$ cat config.mk
export PLATFORM = asap7
export DESIGN_NAME = im_loader
export DESIGN_NICKNAME = d
export VERILOG_FILES = /design/src/rtl/im_loader.sv
export SDC_FILE = /design/constraint.sdc
export NUM_CORES = 1
export LEC_CHECK = 0
export BUFFER_PORTS_ARGS = -buffer_cell BUFx3_ASAP7_75t_R
export CORE_MARGIN = 1
export CORE_UTILIZATION = 45
export CORNER = BC
export DETAILED_ROUTE_END_ITERATION = 7
export PLACE_DENSITY = 0.68
export SYNTH_ARGS = -nofsm -noshare
export SYNTH_HDL_FRONTEND = slang
export SYNTH_SLANG_ARGS = --single-unit
$ cat constraint.sdc
# times in ps, capacitances in fF
create_clock -name clk -period 510 [get_ports clk]
set_clock_uncertainty 15 [all_clocks]
set_input_delay 153 -clock clk [delete_from_list [all_inputs] [get_ports clk]]
set_output_delay 153 -clock clk [all_outputs]
set_load 2 [all_outputs]
$ cat src/rtl/im_loader.sv
// Byte-serial program loader for the instruction memory.
// Frames: LEN(16, BE) | 4*LEN data bytes | XOR checksum.
module im_loader #(
  parameter logic [31:0] BASE_ADDR = 32'h00003000,
  parameter int          DEPTH     = 1024
) (
  input  logic        clk,
  input  logic        rst_n,
  input  logic        start,
  input  logic        in_valid,
  input  logic [7:0]  in_data,
  output logic        in_ready,
  output logic        im_we,
  output logic [31:0] im_addr,
  output logic [31:0] im_wdata,
  output logic        busy,
  output logic        done,
  output logic        err
);

  typedef enum logic [2:0] {
    IDLE, LEN_HI, LEN_LO, DATA, CSUM, DONE, ERR
  } state_t;

  state_t      state;
  logic [7:0]  len_hi;
  logic [15:0] len;
  logic [15:0] wcnt;
  logic [1:0]  bcnt;
  logic [7:0]  xsum;
  logic [23:0] acc;

  logic        take;
  logic [15:0] n;
  logic        bad_len;
  logic [31:0] waddr;

  assign take    = in_valid & in_ready;
  assign n       = {len_hi, in_data};
  assign bad_len = (n == 16'd0) ||
                   (32'(n) > 32'(DEPTH));
  assign waddr   = BASE_ADDR +
                   {14'd0, wcnt, 2'b00};

  // Frame sequencer; every output is a register.
  always_ff @(posedge clk or negedge rst_n) begin
    if (!rst_n) begin
      state    <= IDLE;
      len_hi   <= '0;
      len      <= '0;
      wcnt     <= '0;
      bcnt     <= '0;
      xsum     <= '0;
      acc      <= '0;
      in_ready <= 1'b0;
      im_we    <= 1'b0;
      im_addr  <= BASE_ADDR;
      im_wdata <= '0;
      busy     <= 1'b0;
      done     <= 1'b0;
      err      <= 1'b0;
    end else begin
      im_we <= 1'b0;
      unique case (state)
        IDLE, DONE, ERR: begin
          if (start) begin
            state    <= LEN_HI;
            busy     <= 1'b1;
            done     <= 1'b0;
            err      <= 1'b0;
            in_ready <= 1'b1;
            xsum     <= '0;
            wcnt     <= '0;
            bcnt     <= '0;
          end
        end
        LEN_HI: begin
          if (take) begin
            len_hi <= in_data;
            xsum   <= xsum ^ in_data;
            state  <= LEN_LO;
          end
        end
        LEN_LO: begin
          if (take) begin
            len  <= n;
            xsum <= xsum ^ in_data;
            if (bad_len) begin
              state    <= ERR;
              busy     <= 1'b0;
              err      <= 1'b1;
              in_ready <= 1'b0;
            end else begin
              state <= DATA;
            end
          end
        end
        DATA: begin
          if (take) begin
            xsum <= xsum ^ in_data;
            bcnt <= bcnt + 2'd1;
            acc  <= {acc[15:0], in_data};
            if (bcnt == 2'd3) begin
              im_we    <= 1'b1;
              im_addr  <= waddr;
              im_wdata <= {acc, in_data};
              wcnt     <= wcnt + 16'd1;
              if (wcnt == len - 16'd1)
                state <= CSUM;
            end
          end
        end
        CSUM: begin
          if (take) begin
            busy     <= 1'b0;
            in_ready <= 1'b0;
            if (in_data == xsum) begin
              state <= DONE;
              done  <= 1'b1;
            end else begin
              state <= ERR;
              err   <= 1'b1;
            end
          end
        end
        default: state <= IDLE;
      endcase
    end
  end

endmodule

; ---- Word-level counts from Yosys, hierarchy flattened
; Cells that the tools add are included.
[classes]
add_sub_neg = 4
magnitude_cmp = 1
eq_ne = 20
n_mux = 37
n_bitwise = 2
n_reduce_logical = 20
[ops]
columns = operator, n
row1 = 16-bit two-way mux, 3
row2 = 16-bit one-hot mux with 2 select lines, 1
row3 = 3-bit two-way mux, 8
row4 = 2-bit inequality test (second input constant), 10
row5 = 14-bit by 18-bit adder with 19-bit output (first input constant), 1
row6 = 16-bit by 1-bit adder with 16-bit output (second input constant), 1
row7 = 16-bit == test, 1
row8 = 16-bit by 11-bit greater-than comparator with 1-bit output (second input constant), 1
row9 = 16-bit logical NOT, 1
row10 = 8-bit two-way mux, 2
row11 = 8-bit one-hot mux with 2 select lines, 1
row12 = 16-bit by 1-bit subtractor with 16-bit output (second input constant), 1
row13 = 3-bit one-hot mux with 5 select lines, 1
row14 = 1-bit two-way mux, 14
row15 = 3-bit == test (second input constant), 3
row16 = 3-bit AND reduction, 3
row17 = 8-bit == test, 1
row18 = 4-bit AND reduction, 2
row19 = 8-bit bitwise XOR, 1
row20 = 7-bit AND reduction, 1
row21 = 3-bit by 2-bit == test with 1-bit output (second input constant), 2
row22 = 2-bit two-way mux, 3
row23 = 1-bit one-hot mux with 3 select lines, 2
row24 = 2-bit AND reduction, 3
row25 = 14 further kinds, 17
[totals]
regBits = 145
in_bits = 12

; ---- Longest topological paths before layout
; Gate-level depths: netlist of the first run.
[depth]
depth_word = 6
depth_mapped = 9

; ---- Worst setup path before layout of the first run
; Ideal clock, no wire load.
[synth_path]
path_kind = input to register
startpoint = input port in_data[7]
endpoint = register err
setup_time_ps = 15.3
arrival_ps = 332.0
t_required_ps = 479.7
path_slack_ps = 147.7
stages = 8
n_path_buf = 1
cell_sequence = BUFx2 -> OR4x1 -> OR5x1 -> AND3x1 -> OA21x2 -> OR5x1 -> AO32x1 -> AOI21x1
[synth_via]
elab_chain_len = 4
elab_cells_between_ends = 7
classes_between = order compare: 1 / eq/ne: 3 / reduce/logical: 3
[synth_rtl]
columns = element, line_no
row1 = from (decl), 11  ; input logic [7:0] in_data,
row2 = 16-bit by 11-bit greater-than comparator with 1-bit output / 16-bit logical NOT (equally long branches), "41, 40"
row3 = 1-bit logical OR, 40  ; assign bad_len = (n == 16'd0) ||
row4 = 2-bit inequality test (no line), n/a
row5 = 6-bit AND reduction (no line) (*), n/a
row6 = to (signal assigned), 61  ; err <= 1'b0;
row7 = to (signal assigned), 70  ; err <= 1'b0;
row8 = to (signal assigned), 91  ; err <= 1'b1;
row9 = to (decl), 18  ; output logic err
; Mark *: on every way between the ends. The rest lies on a longest branch, timed or not.
; A chain may end at the register's enable or synchronous reset.

; ---- Final worst setup path of the first run
[layout_path]
startpoint = register state[0]
endpoint = register im_wdata[25]
[layout_via]
elab_chain_len = 2
[layout_rtl]
columns = element, line_no
row1 = from (decl), 25  ; state_t state;
row2 = from (signal assigned), 48  ; state <= IDLE;
row3 = from (signal assigned), 67  ; state <= LEN_HI;
row4 = from (signal assigned), 81  ; state <= LEN_LO;
row5 = 3-bit by 2-bit == test with 1-bit output, 64  ; unique case (state)
row6 = 3-bit AND reduction (no line), n/a
row7 = to (signal assigned), 106  ; im_wdata <= {acc, in_data};
row8 = to (decl), 15  ; output logic [31:0] im_wdata,
; No other way between the ends.

==> results of run 1 <==
## metrics by stage
stage	total power [mW]	setup slack, ps	hold slack, ps
6_report	1.98	127	24.6
5_1_grt	2.05	115	25.8
4_1_cts	1.99	139	25.1
2_1_floorplan	1.42	148	21.9
3_3_place_gp	1.58	108	24.7
3_5_place_dp	1.59	106	24.8
## final cells by class
type / instances / share of cell area [%]
timing repair buffer: 73 / 5.58
clock buffer: 24 / 3.78
multi-input combinational: 419 / 36.9
tap: 108 / 2.70
tie: 145 / 5.45
clock inverter: 7 / 0.501
sequential: 130 / 42.3
inverter: 72 / 2.73
## sequential cells by signal, summed over array words and instances (netlist names)
signal,flops
im_wdata,32
acc,24
im_addr,17
len,16
wcnt,16
len_hi,8
xsum,8
state,3
bcnt,2
busy,1
done,1
err,1
im_we,1
## logic make-up after synthesis
| logic type | after synthesis | share of synthesized area (%) |
|---|---|---|
| AO/OA/AOI/OAI | 162 | 17.5 |
| buffers and inverters | 131 | 7.56 |
| AND/OR/NAND/NOR | 228 | 20.8 |
| other | 2 | 0.0876 |
| flip-flops | 130 | 49.3 |
| XOR/XNOR | 29 | 4.67 |
## metal layers
layer	vias to the layer above	GRT usage [%]	wire length (um)	part of all wire, %
M1	2453	-	-	-
M2	3773	19.5	753	41
M3	349	15.4	893	48
M4	59	2.47	150	8.1
M5	0	1.99	49	2.7
M6	0	0	0	0
M7	-	0	0	0
## layout by cell type, fill, tap and decap left out, types with 2 or more instances in the layout
cell type,Yosys,layout
INVx3,0,3
AOI221x1,2,2
NAND2x1,63,63
XNOR2x2,18,18
BUFx6f,1,2
TIELOx1,1,15
OR3x1,21,21
AOI21x1,27,27
BUFx8,0,2
AND2x2,30,30
OR4x1,8,8
OA211x2,6,6
AND3x1,42,42
AND5x1,2,2
INVx4,0,3
AND4x1,11,11
OR2x2,13,13
BUFx3,1,71
BUFx10,0,16
BUFx2,57,3
AO211x2,2,2
OR5x1,7,7
INVx2,1,2
OAI22x1,8,8
TIEHIx1,1,130
AO21x1,43,43
DFFASRHQNx1,130,130
AO32x1,2,2
OAI21x1,6,6
NOR2x1,27,27
INVx1,71,70
XOR2x2,10,10
AOI211x1,2,2
BUFx12,0,2
OA21x2,63,63
## critical path: stages (launching register included)
cell and delay, ps:
DFFASRHQNx1 70, INVx1 35, AND4x1 50, OR2x2 48
INVx2 52, BUFx6f 36, NAND2x1 15, OA21x2 17
## power by group
part | switching (mW) | leakage, nW | internal [mW]
Combinational | 0.370 | 40.1 | 0.427
Sequential | 0.160 | 15.3 | 0.622
Clock | 0.158 | 4.52 | 0.244
Total | 0.688 | 59.9 | 1.29
## worst paths after layout
kind,to,slack (ps),cells after the start
worst min-delay path,err,25,1
min in group asynchronous,wcnt[1],88,1
worst max-delay path,im_wdata[25],127,7
worst max register to register,im_wdata[25],127,7
worst min register to register,err,25,1
max in group asynchronous,acc[10],312,2
==> results.yml, run 1 <==
outcome:
  outcome: "complete, no violations"
drt:
  routedWlPerCell_um: 1.89
  wl_mm: 1.85
  via_count: 6634
  viasPerCell: 6.78
  drtIter0Drc: 149
  postRouteAntennaNets: 0
  drtPass1Iterations: 4
  drc: 0
yosys:
  synth_top_cell_by_area: "DFFASRHQNx1"
  ys_seq_elements: 130
  synth_area_leaders: "DFFASRHQNx1, OA21x2, NAND2x1"
  yosysWarningCount: 1
  synth_most_common_cell: "DFFASRHQNx1"
  synth_area_um2: 99.9
  synthFlopType: "DFFASRHQNx1"
  syn_area_per_cell_um2: 0.147
  yosysTopAreaCellShare_pct: 49.3
  synth_common_cells: "DFFASRHQNx1, INVx1, NAND2x1, OA21x2, BUFx2"
  yosys.cell_types.count: 36
  synthArstFlopShare_pct: 100
  ys_seq_area_share_pct: 49.3
  netlist_instances: 682
grt:
  grt_pass1_vias: 5868
  grt_start_max_net_pins: 48
  overflow: 0
  grt_usage_pct: 8.01
  grt_pass1_wl_mm: 2.98
timing:
  fin_crit_ps: 383
  drv_slew: 0
  setup_viol: 0
  max_freq_mhz: 2610
  timing.final.crit_share_pct: 75.2
  fin_setup_tns_ps: 0
  hold_violations: 0
  worst_pin_slew_ps: 132
  slew_headroom_pct: 58.8
  rsz0062_at_grt: "no"
setup_path:
  cp-start-kind: "register"
  crit_fanout: 33
  critPathRequiredTime_ps: 541
  cp-startpoint: "state[0]"
  rr_startpoint: "state[0]"
  criticalPathCategory: "register to register"
  cp.arrival_ps: 415
  critical_path.endpoint_type: "register"
placement:
  placed_cell_area_um2: 111
  dpl.hpwl_mm: 1.33
  io_buffers: 65
  placed_cells: 947
  gp_congestion: 0.543
cells_and_area:
  fin_cells: 978
  nFillCells: 1151
  drive_above_1_share_pct: 29.0
  synthToLayoutAreaGrowth_pct: 16.5
  nets: 870
  diodes: 0
  final-seq-area_um2: 49.3
  fin_util_pct: 53.8
  stdcell_area_um2: 116
  multi_input_area_um2: 43.0
pwr:
  vdd_drop_max_mv: 3.95
  p_leak_nw: 59.9
  powerDensity_nw_per_um2: 17000
clock_tree:
  hold_buffers: 0
  root_buffer: "BUFx4"
  cts_resized: 0
  cts_setup_buffers: 0
  cts_max_level: 4
  cts_made_buffers: 17
  clkSinkCount: 130
  cts_tree: "done"
  cts_buffer_depth: 2
  path_clk_slew_ps: 11
  insertion_delay_ps: 62
floorplanning:
  rows: 54
  dieArea_um2: 286
  initial_core_util_pct: 46.1
  ioPinCount: 81
  core-area_um2: 217
  dieHeight_um: 16.9
  die_x_um: 16.9
run:
  maxCapViolations: 0
hold_path:
  hold_start: "err"
  worst_hold_path_type: "register to register"
(Power assumes the default switching activity.)
==> run 2: changes to the inputs <==
ABC_AREA = 1   (was default)
clock period = 402 ps   (was 510 ps; I/O delays follow)
==> run 2 against run 1 <==
Clock power up 29%; critical path type unchanged; critical endpoint is now wcnt[11]; highest routed layer unchanged; clock-buffer cell count down 5; final area up 7.2%; largest cell class unchanged; largest power group unchanged.
==> results.yml, run 2 <==
timing:
  drv_slew: 0
  timing.final.crit_share_pct: 71.7
  fin_setup_tns_ps: 0
  fin_crit_ps: 288
  hold_violations: 0
  setup_viol: 0
  max_freq_mhz: 3470
  worst_pin_slew_ps: 140
  rsz0062_at_grt: "no"
  slew_headroom_pct: 56.1
run:
  maxCapViolations: 0
grt:
  grt_pass1_wl_mm: 3.06
  grt_pass1_vias: 6331
  grt_start_max_net_pins: 53
  grt_usage_pct: 7.81
  overflow: 0
setup_path:
  r2r-end: "wcnt[11]"
  slowest_stage: "DFFASRHQNx1"
  rr_startpoint: "state[0]"
  critPathRequiredTime_ps: 434
  cp.arrival_ps: 320
  critical-path-top-delay-family: "simple AND/OR/NAND/NOR gates"
  crit_fanout: 9
  critical_path.endpoint_type: "register"
  ff2ff_setup_slack_ps: 114
  path_cells: "INVx3, OR3x2, NAND2x2, NOR2x2, NOR2x2, NOR2x2, AND3x2, AND3x2, AO21x2, NOR2x2"
  critPathMaxStageDelay_ps: 61
  path_common_cell: "NOR2x2"
  criticalPathCategory: "register to register"
  cp-start-kind: "register"
  path_buf_inv: 1
  worst_r2r_path_depth: 10
drt:
  routedWlPerCell_um: 1.68
  viasPerCell: 6.20
  drtIter0Drc: 125
  postRouteAntennaNets: 0
  m3_length_um: 868
  drc: 0
  drtPass1Iterations: 4
  wl_m4_um: 159
  via_count: 6874
  wl_m2_um: 790
  wl_mm: 1.87
yosys:
  synth_area_um2: 106
  netlist_instances: 791
  yosysWarningCount: 1
  syn_area_per_cell_um2: 0.134
  yosysTopAreaCellShare_pct: 46.6
  yosys.cell_types.count: 35
  ys_seq_elements: 130
  synth_top_cell_by_area: "DFFASRHQNx1"
  synth_area_leaders: "DFFASRHQNx1, NOR2x1, AO21x1"
  synthArstFlopShare_pct: 100
  synthFlopType: "DFFASRHQNx1"
  ys_seq_area_share_pct: 46.6
  synth_most_common_cell: "INVx1"
  synth_common_cells: "INVx1, DFFASRHQNx1, NOR2x1"
placement:
  io_buffers: 65
  dpl.hpwl_mm: 1.39
  placed_cells: 1077
  gp_congestion: 0.547
cells_and_area:
  fin_cells: 1109
  largest-register: "im_wdata"
  nets: 996
  drive_above_1_share_pct: 17.7
  nFillCells: 1263
  largest_reg_flops: 32
  layout_commonest_cell: "INVx1"
  final_cell_mix: "INVx1, DFFASRHQNx1, TIEHIx1, NOR2x1, AO21x1"
  multi_input_area_um2: 45.9
  final-seq-area_um2: 49.3
  diodes: 0
  reg_top3: "im_wdata (32), acc (24), im_addr (17)"
  synthToLayoutAreaGrowth_pct: 18.1
clock_tree:
  hold_buffers: 0
  cts_buffer_depth: 2
  cts_made_buffers: 17
  cts_resized: 0
  root_buffer: "BUFx4"
  cts_tree: "done"
  cts_max_level: 4
  insertion_delay_ps: 63
  cts_setup_buffers: 0
  path_clk_slew_ps: 12
  clkSinkCount: 130
pwr:
  powerDensity_nw_per_um2: 19100
  p_leak_nw: 65.8
  vdd_drop_max_mv: 4.68
hold_path:
  worst_hold_path_type: "register to register"
  hold_start: "im_addr[16]"
  min_to: "im_addr[16]"
  holdPathStages: 1
floorplanning:
  die_x_um: 17.3
  ioPinCount: 81
  dieArea_um2: 300
  initial_core_util_pct: 45.7
  dieHeight_um: 17.3
  core-area_um2: 231
  rows: 56
outcome:
  outcome: "complete, no violations"
run 2: logic make-up (layout without fill, tap and decap cells):
family	Yosys count	count (layout)	synth area share, %
compound gates	184	184	17.4
simple gates	244	244	22.3
xor+xnor	24	24	3.64
other cells	2	145	0.0828
buf+inv	206	269	9.85
fa+ha+maj	1	1	0.124
flops	130	130	46.6
run 2: stage by stage:
step | setup WS (ps) | hold WS [ps] | utilization (%) | instance area (um^2) | power [mW]
2_1_floorplan | 104 | 21.9 | - | 112 | 1.66
3_3_place_gp | 80.6 | 22.8 | 51.4 | 119 | 1.87
3_5_place_dp | 78.4 | 23.3 | 51.4 | 119 | 1.88
4_1_cts | 119 | 23.5 | 54.0 | 125 | 2.39
5_1_grt | 105 | 25.8 | 54.0 | 125 | 2.47
6_report | 114 | 23.5 | 54.0 | 125 | 2.38
run 2: how the worst max path moves through the flow:
stage | cells past startpoint | from | slack [ps] | to
2_1_floorplan | 8 | in_valid | 104 | len_hi[7]
3_3_place_gp | 9 | in_valid | 81 | wcnt[10]
3_5_place_dp | 9 | in_valid | 78 | wcnt[10]
4_1_cts | 10 | state[0] | 119 | wcnt[11]
5_1_grt | 10 | state[0] | 105 | wcnt[11]
6_report | 10 | state[0] | 114 | wcnt[11]
run 2: layout make-up:
| type | count | share of cell area (%) |
|---|---|---|
| clock buffers | 19 | 2.94 |
| inverters | 162 | 5.75 |
| repair buffers | 75 | 5.40 |
| tie cells | 145 | 5.08 |
| multi-input cells | 453 | 36.8 |
| clock inverters | 13 | 1.95 |
| well taps | 112 | 2.62 |
| flip-flops and latches | 130 | 39.5 |
run 2: metal layers:
metal  track usage (%)  share of wire [%]  up-vias
M7                   0                  0        -
M6                   0                  0        0
M5                2.12                2.5        0
M4                2.30                8.5       56
M3                14.9                 47      315
M2                19.3                 42     3799
M1                   -                  -     2704
run 2: where the power goes:
part	switching, mW	internal (mW)
clock network	0.237	0.281
registers	0.139	0.690
logic	0.567	0.467
==> run 3: changes to the inputs <==
PLACE_DENSITY = 0.71   (was 0.68)
clock period = 240 ps   (was 402 ps; I/O delays follow)
==> run 3 against run 2 <==
The run now ends with negative setup slack unresolved; first-iteration DRC count is 27% higher; final cell count up 6.8%; routed wire length is 4.4% higher; largest power group unchanged; global-route usage grew 0.30 points; worst setup slack worse by 120 ps; final area increased by 5.8%; die area stayed put; clock power rose by 71%; power increased by 79%; sequential share of layout area down 2.2 points; flip-flop and latch count did not move; register-to-register slack got worse by 120 ps.
==> results.yml, run 3 (synthesis gave the netlist of run 2 again) <==
timing:
  drv_slew: 0
  slew_headroom_pct: 73.4
  worst_pin_slew_ps: 85.2
  rsz0062_at_grt: "yes"
  timing.final.crit_share_pct: 102
  setup_viol: 3
  max_freq_mhz: 4080
  setup_ws_ps: -4.98
  fin_crit_ps: 245
  hold_violations: 0
clock_tree:
  cts_buffer_depth: 2
  cts_max_level: 4
  insertion_delay_ps: 63
  root_buffer: "BUFx4"
  cts_made_buffers: 17
  clkSinkCount: 130
  path_clk_slew_ps: 13
  cts_tree: "done"
cells_and_area:
  fin_cells: 1184
  diodes: 0
  final_cell_mix: "INVx1, BUFx3, DFFASRHQNx1, TIEHIx1, AO21x1"
  layout_commonest_cell: "INVx1"
  synthToLayoutAreaGrowth_pct: 25.0
  fin_util_pct: 57.1
  drive_above_1_share_pct: 24.3
  nFillCells: 1192
  largest_reg_flops: 32
  final-seq-area_um2: 49.3
  multi_input_area_um2: 46.4
  reg_top3: "im_wdata (32), acc (24), im_addr (17)"
  nets: 1071
  largest-register: "im_wdata"
hold_path:
  worst_hold_path_type: "input port to async pin"
setup_path:
  ff2ff_setup_slack_ps: -5
  critPathRequiredTime_ps: 271
  cp-start-kind: "register"
  crit_fanout: 5
  critical_path.endpoint_type: "register"
  criticalPathCategory: "register to register"
  cp.arrival_ps: 276
placement:
  placed_cells: 1143
  io_buffers: 65
  gp_congestion: 0.551
  dpl.hpwl_mm: 1.49
pwr:
  vdd_drop_max_mv: 9.30
  powerDensity_nw_per_um2: 32300
  p_leak_nw: 74.3
drt:
  wl_m4_um: 171
  drtPass1Iterations: 3
  viasPerCell: 6.14
  m3_length_um: 945
  drtIter0Drc: 159
  drc: 0
  postRouteAntennaNets: 0
  wl_mm: 1.95
  routedWlPerCell_um: 1.65
  wl_m2_um: 786
  via_count: 7274
outcome:
  violations: "negative setup slack"
  outcome: "finished with violations"
floorplanning:
  dieArea_um2: 300
  die_x_um: 17.3
  ioPinCount: 81
  initial_core_util_pct: 45.7
  dieHeight_um: 17.3
  rows: 56
  core-area_um2: 231
run:
  maxCapViolations: 0
grt:
  grt_start_max_net_pins: 39
  grt_pass1_wl_mm: 3.21
  grt_usage_pct: 8.12
  overflow: 0
  grt_pass1_vias: 6715
-- run 3: cell types whose count changed in the layout (fill, tap and decap cells not counted), sizes merged --
cell	delta
BUF	+77
CKINVDC	-2
-- run 3: routing by layer --
metal	vias up	global-route usage (%)	part of all wire (%)
M1	2854	-	-
M2	3980	20.0	40
M3	383	16.0	48
M4	57	1.83	8.8
M5	0	2.15	2.3
M6	0	0	0
M7	-	0	0
-- run 3: worst max-delay path: stages, from the launching register on --
cell and delay, ps:
DFFASRHQNx1 47, BUFx3 19, NAND3x2 10, BUFx6f 18
OR2x2 17, NAND2x1 8, XOR2x2 27, NOR2x1 11
NAND3x1 11, NOR2x1 10, AOI21x1 15, NOR2x1 11
AOI21x1 9
-- run 3: final timing paths --
check | endpoint | cells past startpoint | from
max | state[1] | 12 | len[1]
min | im_wdata[26] | 2 | rst_n
max reg2reg | state[1] | 12 | len[1]
min reg2reg | im_addr[16] | 1 | im_addr[16]
max in group asynchronous | len[14] | 3 | rst_n
min in group clk | im_wdata[2] | 2 | in_data[2]
-- run 3: metrics by stage --
| step | power, mW | setup WS, ps | area (um^2) | setup TNS, ps | hold slack, ps |
|---|---|---|---|---|---|
| 2_1_floorplan | 2.79 | -19.3 | 112 | -62.8 | 21.9 |
| 3_3_place_gp | 3.33 | -7.90 | 125 | -34.4 | 22.9 |
| 3_5_place_dp | 3.34 | -9.80 | 125 | -49.9 | 23.5 |
| 4_1_cts | 4.25 | -5.02 | 131 | -10.3 | 8.57 |
| 5_1_grt | 4.41 | -14.1 | 132 | -41.4 | 7.86 |
| 6_report | 4.26 | -4.98 | 132 | -12.1 | 9.97 |
-- run 3: area by class of cell --
cell class | instances | area share [%]
tie | 145 | 4.80
sequential | 130 | 37.3
timing repair buffer | 150 | 10.4
tap | 112 | 2.47
clock inverter | 11 | 1.31
inverter | 162 | 5.44
multi-input combinational | 453 | 35.1
clock buffer | 21 | 3.09
-- run 3: where the power goes --
group / switching [mW] / internal, mW
Clock: 0.378 / 0.507
Sequential: 0.210 / 1.16
Combinational: 1.04 / 0.970
Total: 1.63 / 2.63
-- run 3: repair_timing --
| item | CTS | global route |
|---|---|---|
| setup buffers | 3 | 5 |
| endpoints found under the setup margin | 5 | 9 |
| hold endpoints to repair | 2 | 0 |
| pin swaps | 6 | 9 |
| resized for setup | 7 | 6 |
| hold buffers | 1 | 0 |
